File: src/rtl/dc_huffman_cozucu.sv
// Serial JPEG baseline DC decoder: walks the luma/chroma DC Huffman code one bit at a time,
// then collects the magnitude bits. Optional macro DC_TAHMIN_EN adds per-component DC predictors.
module dc_huffman_cozucu #(
    parameter int DEGER_W  = 12,
    parameter int MAKS_KAT = 11
) (
    input  logic               clk_i,
    input  logic               rst_i,
    input  logic               bit_i,
    input  logic               bit_gecerli_i,
    output logic               bit_hazir_o,
    input  logic [1:0]         kanal_i,
    input  logic               tahmin_sifirla_i,
    output logic               cikis_gecerli_o,
    input  logic               cikis_hazir_i,
    output logic [3:0]         kategori_o,
    output logic [DEGER_W-1:0] fark_o,
    output logic [DEGER_W-1:0] dc_o,
    output logic [1:0]         kanal_o,
    output logic               hata_o
);

    // Handshakes: a bit moves on bit_gecerli_i & bit_hazir_o; a result moves on
    // cikis_gecerli_o & cikis_hazir_i. Both are sampled on the rising clock edge.
    typedef enum logic [1:0] {KOD = 2'd0, EK = 2'd1, CIKIS = 2'd2} durum_t;

    durum_t             durum_q, durum_d;
    logic [10:0]        kod_q, kod_d;
    logic [3:0]         uzun_q, uzun_d;
    logic [1:0]         kanal_q, kanal_d;
    logic [3:0]         kalan_q, kalan_d;
    logic [3:0]         kat_q, kat_d;
    logic [9:0]         v_q, v_d;
    logic [3:0]         kategori_q, kategori_d;
    logic [DEGER_W-1:0] fark_q, fark_d;
    logic [1:0]         kanal_out_q, kanal_out_d;
    logic               hata_q, hata_d;

    logic [10:0]        kod_n;
    logic [3:0]         uzun_n;
    logic [1:0]         kanal_sel;
    logic [10:0]        uzun_maske;
    logic               onek_bir;
    logic               eslesme;
    logic [3:0]         eslesen_kat;
    logic               kod_hata;
    logic [10:0]        v_n;
    logic [DEGER_W-1:0] v_ext;
    logic [DEGER_W-1:0] ek_maske;
    logic               sonuc_yaz;
    logic [DEGER_W-1:0] sonuc_fark;
    logic [3:0]         sonuc_kat;
    logic [1:0]         sonuc_kanal;

    // Table lookup for the code as it would be after accepting bit_i.
    always_comb begin
        kod_n       = {kod_q[9:0], bit_i};
        uzun_n      = uzun_q + 4'd1;
        kanal_sel   = (uzun_q == 4'd0) ? kanal_i : kanal_q;
        uzun_maske  = (11'd1 << uzun_q) - 11'd1;
        // All previously accepted code bits are ones (true for an empty code).
        onek_bir    = &(kod_q | ~uzun_maske);
        eslesme     = 1'b0;
        eslesen_kat = 4'd0;
        kod_hata    = 1'b0;
        if (kanal_sel == 2'd3) begin
            kod_hata = 1'b1;
        end else if (kanal_sel == 2'd0) begin
            if (uzun_n == 4'd2 && kod_n[1:0] == 2'b00) begin
                eslesme = 1'b1;
            end else if (uzun_n == 4'd3 && kod_n[2:0] != 3'b111) begin
                eslesme     = 1'b1;
                eslesen_kat = {1'b0, kod_n[2:0]} - 4'd1;
            end else if (uzun_n >= 4'd4 && onek_bir && !bit_i) begin
                eslesme     = 1'b1;
                eslesen_kat = uzun_n + 4'd2;
            end else if (uzun_n == 4'd9 && onek_bir && bit_i) begin
                kod_hata = 1'b1;
            end
        end else begin
            if (uzun_n == 4'd2 && kod_n[1:0] != 2'b11) begin
                eslesme     = 1'b1;
                eslesen_kat = {2'b00, kod_n[1:0]};
            end else if (uzun_n >= 4'd3 && onek_bir && !bit_i) begin
                eslesme     = 1'b1;
                eslesen_kat = uzun_n;
            end else if (uzun_n == 4'd11 && onek_bir && bit_i) begin
                kod_hata = 1'b1;
            end
        end
        if (eslesme && int'(eslesen_kat) > MAKS_KAT) begin
            kod_hata = 1'b1;
        end
    end

    // Magnitude: a leading 0 marks a negative difference, V - (2^k - 1).
    always_comb begin
        v_n      = {v_q, bit_i};
        v_ext    = DEGER_W'(v_n);
        ek_maske = (DEGER_W'(1) << kat_q) - DEGER_W'(1);
    end

    always_comb begin
        durum_d     = durum_q;
        kod_d       = kod_q;
        uzun_d      = uzun_q;
        kanal_d     = kanal_q;
        kalan_d     = kalan_q;
        kat_d       = kat_q;
        v_d         = v_q;
        hata_d      = 1'b0;
        sonuc_yaz   = 1'b0;
        sonuc_fark  = '0;
        sonuc_kat   = 4'd0;
        sonuc_kanal = kanal_q;
        unique case (durum_q)
            KOD: begin
                if (bit_gecerli_i) begin
                    kod_d   = kod_n;
                    uzun_d  = uzun_n;
                    kanal_d = kanal_sel;
                    if (kod_hata) begin
                        hata_d  = 1'b1;
                        kod_d   = '0;
                        uzun_d  = 4'd0;
                        kanal_d = 2'd0;
                    end else if (eslesme) begin
                        kod_d  = '0;
                        uzun_d = 4'd0;
                        if (eslesen_kat == 4'd0) begin
                            sonuc_yaz   = 1'b1;
                            sonuc_kanal = kanal_sel;
                            durum_d     = CIKIS;
                        end else begin
                            kalan_d = eslesen_kat;
                            kat_d   = eslesen_kat;
                            v_d     = '0;
                            durum_d = EK;
                        end
                    end
                end
            end
            EK: begin
                if (bit_gecerli_i) begin
                    v_d     = v_n[9:0];
                    kalan_d = kalan_q - 4'd1;
                    if (kalan_q == 4'd1) begin
                        sonuc_yaz  = 1'b1;
                        sonuc_kat  = kat_q;
                        sonuc_fark = v_n[kat_q - 4'd1] ? v_ext : (v_ext - ek_maske);
                        durum_d    = CIKIS;
                    end
                end
            end
            CIKIS: begin
                if (cikis_hazir_i) begin
                    durum_d = KOD;
                end
            end
            default: durum_d = KOD;
        endcase
        kategori_d  = sonuc_yaz ? sonuc_kat : kategori_q;
        fark_d      = sonuc_yaz ? sonuc_fark : fark_q;
        kanal_out_d = sonuc_yaz ? sonuc_kanal : kanal_out_q;
    end

    always_ff @(posedge clk_i or posedge rst_i) begin
        if (rst_i) begin
            durum_q     <= KOD;
            kod_q       <= '0;
            uzun_q      <= 4'd0;
            kanal_q     <= 2'd0;
            kalan_q     <= 4'd0;
            kat_q       <= 4'd0;
            v_q         <= '0;
            kategori_q  <= 4'd0;
            fark_q      <= '0;
            kanal_out_q <= 2'd0;
            hata_q      <= 1'b0;
        end else begin
            durum_q     <= durum_d;
            kod_q       <= kod_d;
            uzun_q      <= uzun_d;
            kanal_q     <= kanal_d;
            kalan_q     <= kalan_d;
            kat_q       <= kat_d;
            v_q         <= v_d;
            kategori_q  <= kategori_d;
            fark_q      <= fark_d;
            kanal_out_q <= kanal_out_d;
            hata_q      <= hata_d;
        end
    end

`ifdef DC_TAHMIN_EN
    logic [DEGER_W-1:0] tahmin_q [3];
    logic [DEGER_W-1:0] tahmin_d [3];
    logic [DEGER_W-1:0] dc_q, dc_d;

    // A restart clear applies before the commit, so a coinciding result starts from zero.
    always_comb begin
        for (int i = 0; i < 3; i++) begin
            tahmin_d[i] = tahmin_sifirla_i ? '0 : tahmin_q[i];
        end
        dc_d = dc_q;
        if (sonuc_yaz) begin
            case (sonuc_kanal)
                2'd0: begin dc_d = tahmin_d[0] + sonuc_fark; tahmin_d[0] = dc_d; end
                2'd1: begin dc_d = tahmin_d[1] + sonuc_fark; tahmin_d[1] = dc_d; end
                2'd2: begin dc_d = tahmin_d[2] + sonuc_fark; tahmin_d[2] = dc_d; end
                default: dc_d = sonuc_fark;
            endcase
        end
    end

    always_ff @(posedge clk_i or posedge rst_i) begin
        if (rst_i) begin
            dc_q <= '0;
            for (int i = 0; i < 3; i++) begin
                tahmin_q[i] <= '0;
            end
        end else begin
            dc_q <= dc_d;
            for (int i = 0; i < 3; i++) begin
                tahmin_q[i] <= tahmin_d[i];
            end
        end
    end

    assign dc_o = dc_q;
`else
    logic unused_tahmin_sifirla;
    assign unused_tahmin_sifirla = tahmin_sifirla_i;
    assign dc_o = fark_q;
`endif

    assign bit_hazir_o     = (durum_q != CIKIS);
    assign cikis_gecerli_o = (durum_q == CIKIS);
    assign kategori_o      = kategori_q;
    assign fark_o          = fark_q;
    assign kanal_o         = kanal_out_q;
    assign hata_o          = hata_q;

endmodule

File: config.mk
export PLATFORM = ihp-sg13g2
export DESIGN_NAME = dc_huffman_cozucu
export DESIGN_NICKNAME = d
export VERILOG_FILES = /design/src/rtl/dc_huffman_cozucu.sv
export SDC_FILE = /design/constraint.sdc
export NUM_CORES = 1
export LEC_CHECK = 0
export BUFFER_PORTS_ARGS = -buffer_cell sg13g2_buf_2
export CAP_MARGIN = 15
export CORE_MARGIN = 25
export CORE_UTILIZATION = 45
export CTS_BUF_LIST = sg13g2_buf_16
export DETAILED_ROUTE_END_ITERATION = 6
export PLACE_DENSITY_LB_ADDON = 0.1
export SLEW_MARGIN = 20
export SYNTH_ARGS = -nofsm -noshare
export SYNTH_HDL_FRONTEND = slang
export SYNTH_SLANG_ARGS = --single-unit
File: constraint.sdc
create_clock -name clk_i -period 2.57 [get_ports clk_i]
set_input_delay 0.257 -clock clk_i [delete_from_list [all_inputs] [get_ports clk_i]]
set_output_delay 0.257 -clock clk_i [all_outputs]
set_load 0.02 [all_outputs]
# Word level (Yosys, flattened, before mapping)

Index checks and enable logic that the tools add are counted.

Register bits: 56
Output and inout bits: 33

$lt $le $gt $ge: 4
Reductions and logical operators: 24
Shift operators: 2
Multiplexer cells: 74
Bitwise logic cells: 4
$add $sub $neg: 8
Equal/unequal tests: 18

Operators with widths:

| kind                                                                  | number |
|---|---|
| 4-bit two-way mux                                                     | 17 |
| 10-bit two-way mux                                                    | 5 |
| 12-bit two-way mux                                                    | 4 |
| 2-bit two-way mux                                                     | 14 |
| 1-bit two-way mux                                                     | 27 |
| 11-bit two-way mux                                                    | 2 |
| 10-bit one-hot mux with 2 select lines                                | 1 |
| 2-bit inequality test (second input constant)                         | 8 |
| 1-bit logical AND                                                     | 12 |
| 6-bit AND reduction                                                   | 2 |
| 1-bit by 4-bit left shift with 12-bit output (first input constant)   | 1 |
| 11-bit by 12-bit subtractor with 12-bit output                        | 1 |
| 12-bit by 2-bit subtractor with 12-bit output (second input constant) | 1 |
| 11-bit NOT                                                            | 1 |
| 11-bit OR                                                             | 1 |
| 11-bit AND reduction                                                  | 1 |
| 1-bit by 4-bit left shift with 11-bit output (first input constant)   | 1 |
| 11-bit by 1-bit subtractor with 11-bit output (second input constant) | 1 |
| 4-bit by 2-bit == test with 1-bit output (second input constant)      | 2 |
| 4-bit == test (second input constant)                                 | 2 |
| 4-bit zero test                                                       | 2 |
| 4-bit one-hot mux with 2 select lines                                 | 1 |
| 4-bit by 1-bit subtractor with 4-bit output (second input constant)   | 2 |
| 2-bit zero test                                                       | 3 |
| 20 further kinds                                                      | 22 |

# Depth between registers and ports, before layout

Gate-level depths: netlist of the first run.

Word-level depth: 18
Depth in mapped cells: 18

# Worst setup path after synthesis of the first run

No wires, ideal clock.

Kind: reg-to-reg
From: reg uzun_q[0]
To: reg v_q[3]
Period minus slack after synthesis: 1930 ps
Data arrival time: 1802 ps
Setup slack: 640 ps
Cell stages (with the launch flop): 18
Library setup time: 127 ps
Required time: 2443 ps
Path through: dfrbpq_1 > buf_8 > nor2b_1 > nand2_1 > o21ai_1 > nand2_1 > or3_1 > buf_2 > a221oi_1 > or3_1 > and4_1 > buf_2 > nor3_1 > o21ai_1 > buf_4 > buf_8 > nand2_1 > o21ai_1

Cells in the longest elaborated chain, start to end: 17

Ends and longest elaborated chain:

| item                                          | line | RTL |
|---|---|---|
| start: declaration                            | 29   | `logic [3:0] uzun_q, uzun_d;` |
| start signal: assignment                      | 183  | `uzun_q <= uzun_d;` |
| 1-bit by 4-bit left shift with 11-bit output  | 60   | `uzun_maske = (11'd1 << uzun_q) - 11'd1;` |
| 11-bit by 1-bit subtractor with 11-bit output | 60   |  |
| 11-bit NOT                                    | 62   | `onek_bir = &(kod_q \| ~uzun_maske);` |
| 11-bit OR                                     | 62   |  |
| 11-bit AND reduction                          | 62   |  |
| 1-bit logical AND (2 in series)               | 74   | `end else if (uzun_n >= 4'd4 && onek_bir && !bit_i) begin` |
| 4-bit two-way mux                             | 74   |  |
| 4-bit two-way mux                             | 71   | `end else if (uzun_n == 4'd3 && kod_n[2:0] != 3'b111) begin` |
| 4-bit two-way mux                             | 69   | `if (uzun_n == 4'd2 && kod_n[1:0] == 2'b00) begin` |
| 4-bit two-way mux                             | 68   | `end else if (kanal_sel == 2'd0) begin` |
| 4-bit two-way mux                             | 66   | `if (kanal_sel == 2'd3) begin` |
| 4-bit greater-than comparator                 | 91   | `if (eslesme && int'(eslesen_kat) > MAKS_KAT) begin` |
| 1-bit logical AND                             | 91   |  |
| 1-bit two-way mux                             | 91   |  |
| 2-bit inequality test (no source line)        | -    |  |
| 6-bit AND reduction (no source line) *        | -    |  |
| end signal: assignment                        | 187  | `v_q <= v_d;` |
| end: declaration                              | 33   | `logic [9:0] v_q, v_d;` |

Every way passes the cells marked *; elsewhere a longest branch is shown, timed or not.
A chain may end at the register's enable or synchronous reset.

# Worst setup path after layout of the first run

From: reg uzun_q[0]
To: reg v_q[7]

The elaborated chain is that of the path after synthesis.

==> results_dict.tcl, run 1 <==
set metrics [dict create \
    status "finished clean" \
    dpl_cell_area_um2 7860 \
    post-dp-hpwl_um 12800 \
    total_leakage_power_nw 559 \
    hold_viol_final 0 \
    peakVddDrop_mv 4.46 \
    place.gp.congestion 0.521 \
    cts.sinks 56 \
    die-area_um2 32600 \
    whs_ns 0.239 \
    synth_common_cells "nand2_1 (71), o21ai_1 (71), dfrbpq_1 (56)" \
    avgSynthCellArea_um2 13.5 \
    start_util_pct 45.9 \
    cts_tree "done" \
    min_path_type "in2reg" \
    path_buf_inv 3 \
    cap_violations 0 \
    worstReg2RegStart "uzun_q[0]$_DFFE_PP0P_" \
    synth_seq_cells 56 \
    pin_count 41 \
    antennaDiodeCount 0 \
    grt_max_degree 9 \
    stdcell_area_um2 8310 \
    synthCells 567 \
    routedWlPerCell_um 25.5 \
    fin_worst_skew_ns 0.00468 \
    crit_arrival_ns 2.40 \
    synth.area.top_cells "dfrbpq_1 (36%), o21ai_1 (8.4%), nand2_1 (6.7%)" \
    powerDensity_nw_per_um2 557 \
    path_class "reg2reg" \
    r2r_setup_slack_ns 0.20 \
    fin_ws_ns 0.197 \
    crit_slowest_cell "dfrbpq_1" \
    drt_wl_total_um 15900 \
    vias 4055 \
    taps 0 \
    yosys.area.top_type "dfrbpq_1" \
    cts_buffer_depth 2 \
    syn2layout_area_growth_pct 8.45 \
    start_kind "flop" \
    synthMuxAreaShare_pct 2.15 \
    die_w_um 181 \
    grt_util_all_layers_pct 6.54 \
    layout.nets 634 \
    pre_cts_ws_ns 0.197 \
    core_area_um2 16700 \
    critPathRequiredTime_ns 2.60 \
    rows 34 \
    path_max_fanout 8 \
    cpMostUsedCell "o21ai_1" \
    post-route-period-util_pct 92.3 \
    fillers 1025 \
    hold_end "durum_q[1]$_DFFE_PP0P_" \
    clock_tree.root_cell "buf_16" \
    drtAntennaViolNets 0 \
    synth-main-ff-cell "dfrbpq_1" \
    die_h_um 181 \
    max_stage_delay_ns 0.28 \
    r2r-end "v_q[7]$_DFFE_PP0P_" \
    dp.cells 610 \
    ys_seq_area_share_pct 35.8 \
    synth_top_area_share_pct 35.8 \
    grt_overflow_total 0 \
    drv_fanout 0 \
    first_pass_iters 5 \
    drc 0 \
    synth_nets 575 \
    fin_util_pct 49.7 \
    slew_headroom_pct 86.4 \
    syn_area_um2 7670 \
    final_layout_size_suffix_gt1_share_pct 11.4 \
    grt_pass1_vias 4152 \
    netlist-cell-type-count 37 \
    whs_path_depth 2 \
    drtIter0Drc 246 \
    antenna_found_initial 0 \
    yosys.area_share.simple_pct 27.3 \
    ys.warnings.count 1 \
    portBuffers 39 \
    grt_pass1_wl_um 25600 \
    cts.reportedPaths.clkPinSlew_ns 0.03 \
    synthXorXnorAreaFrac_pct 4.17 \
    clock_latency_ns 0.17 \
    worstSetupEndpointType "flop" \
    cts_buffers 9 \
    hp-start "cikis_hazir_i" \
    drv_slew 0 \
    reg2reg_depth 14 \
    layoutNonFillerInstCount 624 \
    tightest_slew_ns 0.342 \
    synth_comb_area_leader "simple AND/OR/NAND/NOR gates" \
    vias_per_cell 6.50 \
    critPathTopFamily "compound AO/OA/AOI/OAI gates" \
    cts_htree_levels 3 \
    finalCriticalPeriod_ns 2.37 \
    fmax_mhz 421 \
    finalSetupViolations 0 \
    crit_chain "buf_1 > nand2_1 > a221oi_1 > nand2_1 > o21ai_1 > a22oi_1 > o21ai_1 > and4_1 > nor3_1 > o21ai_1 > buf_1 > buf_1 > nand2_1 > o21ai_1" \
    synth-compound-area-share_pct 20.0 \
]
## worst max-delay path by stage
stage | depth (start not counted) | end | from
2_1_floorplan | 17 | v_q[3]$_DFFE_PP0P_ | uzun_q[0]$_DFFE_PP0P_
3_3_place_gp | 14 | v_q[5]$_DFFE_PP0P_ | uzun_q[0]$_DFFE_PP0P_
3_5_place_dp | 13 | dc_o[10]$_DFFE_PP0P_ | bit_i
4_1_cts | 15 | v_q[7]$_DFFE_PP0P_ | uzun_q[1]$_DFFE_PP0P_
5_1_grt | 14 | v_q[7]$_DFFE_PP0P_ | uzun_q[0]$_DFFE_PP0P_
6_report | 14 | v_q[7]$_DFFE_PP0P_ | uzun_q[0]$_DFFE_PP0P_
## registers in the layout, summed over array words and instances, names as in the netlist
name and cells:
dc_o 12, durum_q 2, hata_o 1, kalan_q 4, kanal_o 2, kanal_q 2
kat_q 4, kategori_o 4, kod_q 11, uzun_q 4, v_q 10
## area by class of cell
cell class	count	area [um2]	share of cell area, %
clock buffer	9	408	4.91
inverter	35	192	2.31
multi-input combinational	419	4120	49.6
timing repair buffer	105	847	10.2
sequential	56	2740	33.0
## power breakdown
group	total [mW]	switching, mW	internal [mW]
combinational	2.10	1.27	0.830
clock	0.750	0.241	0.509
sequential	1.78	0.188	1.59
## placed cells by master, fill, tap and decap left out, types with 4 or more instances in the layout
cell type and count:
dfrbpq_1 56, a22oi_1 25, o21ai_1 71, and3_1 5, mux2_1 8, nand2_1 71
nand3_1 17, nor4_1 6, a21oi_1 32, nor2b_1 11, a221oi_1 13, nor2_1 47
buf_2 47, nand4_1 14, buf_1 58, xnor2_1 19, and2_1 13, inv_1 34
buf_16 9, a21o_1 11, nand2b_1 12, or3_1 4, nor3_1 12, or2_1 4
## metal layers
| metal | vias up | track usage, % | routed length (um) |
|---|---|---|---|
| Metal1 | 2107 | - | - |
| Metal2 | 1860 | 13.9 | 7080 |
| Metal3 | 88 | 12.2 | 8310 |
| Metal4 | 0 | 0.122 | 519 |
| Metal5 | - | 0 | 0 |
## cells by family after synthesis
| family | count (synthesis) |
|---|---|
| buf+inv | 92 |
| mux | 9 |
| compound gates | 152 |
| simple gates | 236 |
| flops | 56 |
| xor+xnor | 22 |
## worst reg2reg max path, stage delays in order (launching register included)
cell and delay [ns]:
dfrbpq_1 0.28, buf_1 0.22, nand2_1 0.12, a221oi_1 0.19, nand2_1 0.14, o21ai_1 0.14
a22oi_1 0.09, o21ai_1 0.16, and4_1 0.25, nor3_1 0.07, o21ai_1 0.09, buf_1 0.17
buf_1 0.18, nand2_1 0.08, o21ai_1 0.05
## timing repair
item	CTS	global route
hold buffers	0	0
setup buffers	0	5
hold endpoints to repair	0	0
gates resized for setup	0	2
endpoints found under the setup margin	0	19
## stage by stage
step	total power, mW	setup TNS, ns
2_1_floorplan	3.41	0
3_3_place_gp	3.83	0
3_5_place_dp	3.85	0
4_1_cts	4.62	0
5_1_grt	4.95	-0.00448
6_report	4.63	0
(Power assumes the default switching activity.)
==> inputs of run 2 (changes only) <==
CORE_MARGIN = 20   (was 25)
TNS_END_PERCENT = 1   (was not set)
==> results_dict.tcl, run 2 (synthesis gave the netlist of run 1 again) <==
set metrics [dict create \
    fillers 981 \
    peakVddDrop_mv 4.14 \
    dpl_cell_area_um2 7870 \
    critPathRequiredTime_ns 2.60 \
    fmax_mhz 428 \
    layout.nets 635 \
    drtIter0Drc 241 \
    grt_overflow_total 0 \
    cts.reportedPaths.clkPinSlew_ns 0.02 \
    cts.sinks 56 \
    antennaDiodeCount 0 \
    combPwrFrac_pct 45.5 \
    cts_htree_levels 3 \
    drv_fanout 0 \
    worstSetupEndpointType "flop" \
    largest_reg_flops 12 \
    final_cell_mix "o21ai_1 (71), nand2_1 (71), buf_1 (59)" \
    drt_wl_total_um 15500 \
    grt_util_all_layers_pct 7.36 \
    grt_pass1_vias 4101 \
    clock_latency_ns 0.16 \
    netSwitchingPower_mw 1.69 \
    multiInputGateArea_um2 4120 \
    hold_viol_final 0 \
    swShare_pct 36.6 \
    path_class "reg2reg" \
    antenna_found_initial 0 \
    setup_tns_ns 0 \
    vias_per_cell 6.41 \
    syn2layout_area_growth_pct 8.59 \
    fin_worst_skew_ns 0.00181 \
    routedWlPerCell_um 24.9 \
    grt_setup_unrepaired "false" \
    fin_util_pct 51.3 \
    die_w_um 171 \
    finalSetupViolations 0 \
    portBuffers 39 \
    drv_slew 0 \
    pin_count 41 \
    core_area_um2 16200 \
    power_frac_seq_pct 38.3 \
    vias 4007 \
    drc 0 \
    finalCriticalPeriod_ns 2.34 \
    post-dp-hpwl_um 12500 \
    cts_hold_buf 0 \
    tightest_slew_ns 0.396 \
    slew_headroom_pct 84.2 \
    regArea_um2 2750 \
    stdcell_area_um2 8320 \
    cts_buffer_depth 2 \
    p_clk_share_pct 16.2 \
    grt_max_degree 9 \
    path_max_fanout 6 \
    cts_tree "done" \
    powerDensity_nw_per_um2 556 \
    clock_tree.root_cell "buf_16" \
    status "finished clean" \
    place.gp.congestion 0.482 \
    drtAntennaViolNets 0 \
    cap_violations 0 \
    cts_buffers 9 \
    p_total_mw 4.63 \
    rows 33 \
    post-route-period-util_pct 90.9 \
    min_path_type "in2reg" \
    final_layout_size_suffix_gt1_share_pct 11.7 \
    start_util_pct 47.2 \
    total_leakage_power_nw 527 \
    die-area_um2 29100 \
    first_pass_iters 4 \
    crit_arrival_ns 2.37 \
    die_h_um 171 \
    start_kind "flop" \
    p_int_mw 2.94 \
    taps 0 \
    grt_pass1_wl_um 25200 \
]
==> run 2: changes by cell type in the layout (fill, tap and decap cells not counted), sizes merged <==
cell	delta
buf	+1
==> run 2: critical path: stages (launching register included) <==
cell and delay, ns:
dfrbpq_1 0.18, buf_1 0.13, or2_1 0.18, o21ai_1 0.14, buf_1 0.15, nand4_1 0.16
nand3_1 0.10, nand4_1 0.12, nand4_1 0.16, buf_2 0.14, a21oi_1 0.08, nor3_2 0.13
o21ai_1 0.09, a221oi_1 0.21, or4_1 0.13, nand4_1 0.08
==> run 2: power by group through the flow <==
stage                     Clock (mW)  Sequential [mW]  Combinational [mW]
after CTS                      0.767             1.77                2.07
after floorplan                    0             1.76                1.65
after global routing           0.799             1.81                2.33
final                          0.751             1.77                2.11
after global placement             0             1.78                2.04
after detailed placement           0             1.78                2.06
==> run 2: path summary, 6_finish.rpt <==
path                       slack, ns  cells past startpoint                     end            startpoint
hold reg to reg                 0.29                      2     dc_o[8]$_DFFE_PP0P_   dc_o[8]$_DFFE_PP0P_
setup reg to reg                0.23                     15     dc_o[9]$_DFFE_PP0P_  kat_q[2]$_DFFE_PP0P_
min in group asynchronous       0.43                      2    kod_q[6]$_DFFE_PP0P_                 rst_i
hold / removal                  0.24                      2  durum_q[1]$_DFFE_PP0P_         cikis_hazir_i
setup / recovery                0.23                     15     dc_o[9]$_DFFE_PP0P_  kat_q[2]$_DFFE_PP0P_
max in group asynchronous       1.50                      5     dc_o[8]$_DFFE_PP0P_                 rst_i
==> run 2: layout make-up <==
cell class,instances,share of cell area (%)
Multi-Input combinational cell,419,49.5
Sequential cell,56,33.0
Inverter,35,2.31
Clock buffer,9,4.90
Timing Repair Buffer,106,10.3
==> run 2: per-layer routing <==
| layer | routed length (um) | track usage (%) |
|---|---|---|
| Metal3 | 8140 | 13.2 |
| Metal4 | 338 | 0 |
| Metal5 | 0 | 0 |
| Metal2 | 7070 | 16.6 |
==> run 2: timing repair <==
action,CTS,global route
resized for setup,0,6
endpoints found under the setup margin,0,14
setup buffers,0,4
==> run 2: metrics by stage <==
stage	worst slack, ns	hold WS (ns)	instances
final	0.235	0.236	625
after global routing	0.00464	0.227	625
after CTS	0.176	0.222	621
after detailed placement	0.199	0.286	612
after global placement	0.223	0.279	612
after floorplan	0.640	0.280	567
==> inputs of run 3 (changes only) <==
CORE_MARGIN = not set   (was 20)
==> results_dict.tcl, run 3 (synthesis gave the netlist of run 1 again) <==
set metrics [dict create \
    r2r_setup_slack_ns 0.12 \
    first_pass_iters 4 \
    reg2reg_depth 12 \
    portBuffers 39 \
    regArea_um2 2740 \
    rows 34 \
    fillers 1036 \
    cap_violations 0 \
    path_class "reg2reg" \
    start_util_pct 45.9 \
    cts.reportedPaths.clkPinSlew_ns 0.02 \
    netSwitchingPower_mw 1.70 \
    worstSetupEndpointType "flop" \
    final_layout_size_suffix_gt1_share_pct 10.4 \
    crit_arrival_ns 2.49 \
    finalSetupViolations 0 \
    antennaDiodeCount 0 \
    peakVddDrop_mv 4.98 \
    worstReg2RegStart "kat_q[3]$_DFFE_PP0P_" \
    vias_per_cell 6.53 \
    power_frac_seq_pct 38.5 \
    final_cell_mix "o21ai_1 (71), nand2_1 (71), buf_1 (65)" \
    clock_tree.root_cell "buf_16" \
    drv_slew 0 \
    vias 4085 \
    post-dp-hpwl_um 12300 \
    r2r-end "dc_o[10]$_DFFE_PP0P_" \
    grt_pass1_vias 4170 \
    tightest_slew_ns 0.407 \
    clock_latency_ns 0.16 \
    cts_htree_levels 3 \
    cts_tree "done" \
    die_w_um 166 \
    taps 0 \
    combPwrFrac_pct 45.2 \
    drtAntennaViolNets 0 \
    path_max_fanout 8 \
    fmax_mhz 408 \
    routedWlPerCell_um 24.7 \
    drc 0 \
    layout.nets 636 \
    cts_buffer_depth 2 \
    fin_ws_ns 0.120 \
    grt_setup_unrepaired "true" \
    core_area_um2 16700 \
    place.gp.congestion 0.506 \
    swShare_pct 36.8 \
    die_h_um 166 \
    start_kind "flop" \
    post-route-period-util_pct 95.3 \
    grt_max_degree 9 \
    largest_reg_flops 12 \
    cts.sinks 56 \
    grt_overflow_total 0 \
    pin_count 41 \
    total_leakage_power_nw 556 \
    finalCriticalPeriod_ns 2.45 \
    drt_wl_total_um 15400 \
    grt_pass1_wl_um 25300 \
    multiInputGateArea_um2 4120 \
    crit_start "kat_q[3]$_DFFE_PP0P_" \
    setup_tns_ns 0 \
    whs_path_depth 2 \
    min_path_type "in2reg" \
    die-area_um2 27400 \
    fin_worst_skew_ns 0.00357 \
    critPathCapture "dc_o[10]$_DFFE_PP0P_" \
    p_int_mw 2.92 \
    critPathRequiredTime_ns 2.61 \
    status "finished clean" \
    slew_headroom_pct 83.8 \
    pre_cts_ws_ns 0.129 \
    syn2layout_area_growth_pct 8.47 \
    drtIter0Drc 306 \
    powerDensity_nw_per_um2 556 \
    cts_buffers 9 \
    grt_util_all_layers_pct 7.96 \
    drv_fanout 0 \
    hold_viol_final 0 \
    antenna_found_initial 0 \
    p_clk_share_pct 16.3 \
]
==> run 3: cell types whose count changed in the layout (fill, tap and decap cells not counted), sizes merged <==
cell | before | now
buf | 115 | 116
==> run 3: how the worst min path moves through the flow <==
stage / start / end / slack, ns
2_1_floorplan: kalan_q[2]$_DFFE_PP0P_ / kalan_q[2]$_DFFE_PP0P_ / 0.28
3_3_place_gp: dc_o[8]$_DFFE_PP0P_ / dc_o[8]$_DFFE_PP0P_ / 0.28
3_5_place_dp: dc_o[3]$_DFFE_PP0P_ / dc_o[3]$_DFFE_PP0P_ / 0.29
4_1_cts: cikis_hazir_i / durum_q[1]$_DFFE_PP0P_ / 0.22
5_1_grt: cikis_hazir_i / durum_q[1]$_DFFE_PP0P_ / 0.22
6_report: cikis_hazir_i / durum_q[1]$_DFFE_PP0P_ / 0.23
==> run 3: per-layer routing <==
layer   up-vias  routed length [um]  global-route usage [%]
Metal1     2114                   -                       -
Metal2     1889                6930                    17.6
Metal3       76                7970                    14.0
Metal4        6                 435                   0.270
Metal5        -                 107                   0.239
==> run 3: critical path: stages (launching register included) <==
cell and delay [ns]:
dfrbpq_1 0.22, nor2_2 0.18, o21ai_1 0.09, a221oi_1 0.24
a221oi_1 0.20, o21ai_1 0.13, nand4_1 0.36, nand4_1 0.11
nand4_1 0.29, nor3_2 0.14, or3_2 0.16, mux2_1 0.16
nand4_1 0.04
==> run 3: power groups by stage <==
stage | clock network [mW] | logic [mW] | registers [mW]
global route | 0.800 | 2.32 | 1.81
detailed placement | 0 | 2.05 | 1.79
floorplan | 0 | 1.65 | 1.76
finish | 0.755 | 2.09 | 1.78
global placement | 0 | 2.03 | 1.78
CTS | 0.769 | 2.06 | 1.78
==> run 3: through the flow <==
stage	power, mW	instance area (um2)	cells	hold WS, ns	util, %
after floorplan	3.41	7670	567	0.280	-
after global placement	3.81	7890	615	0.280	47.2
after detailed placement	3.84	7890	615	0.285	47.2
after CTS	4.61	8300	624	0.222	49.6
after global routing	4.93	8320	626	0.222	49.7
final	4.62	8320	626	0.235	49.7
==> run 3: layout make-up <==
cell class / instances / share of cell area, %
clock buffers: 9 / 4.91
inverters: 35 / 2.31
multi-input cells: 419 / 49.5
flip-flops and latches: 56 / 33.0
repair buffers: 107 / 10.3
==> run 3: repair_timing <==
item	4_1_cts	5_1_grt
hold buffers	0	0
setup endpoints to repair	0	18
setup buffers	0	2
resized for setup	0	1
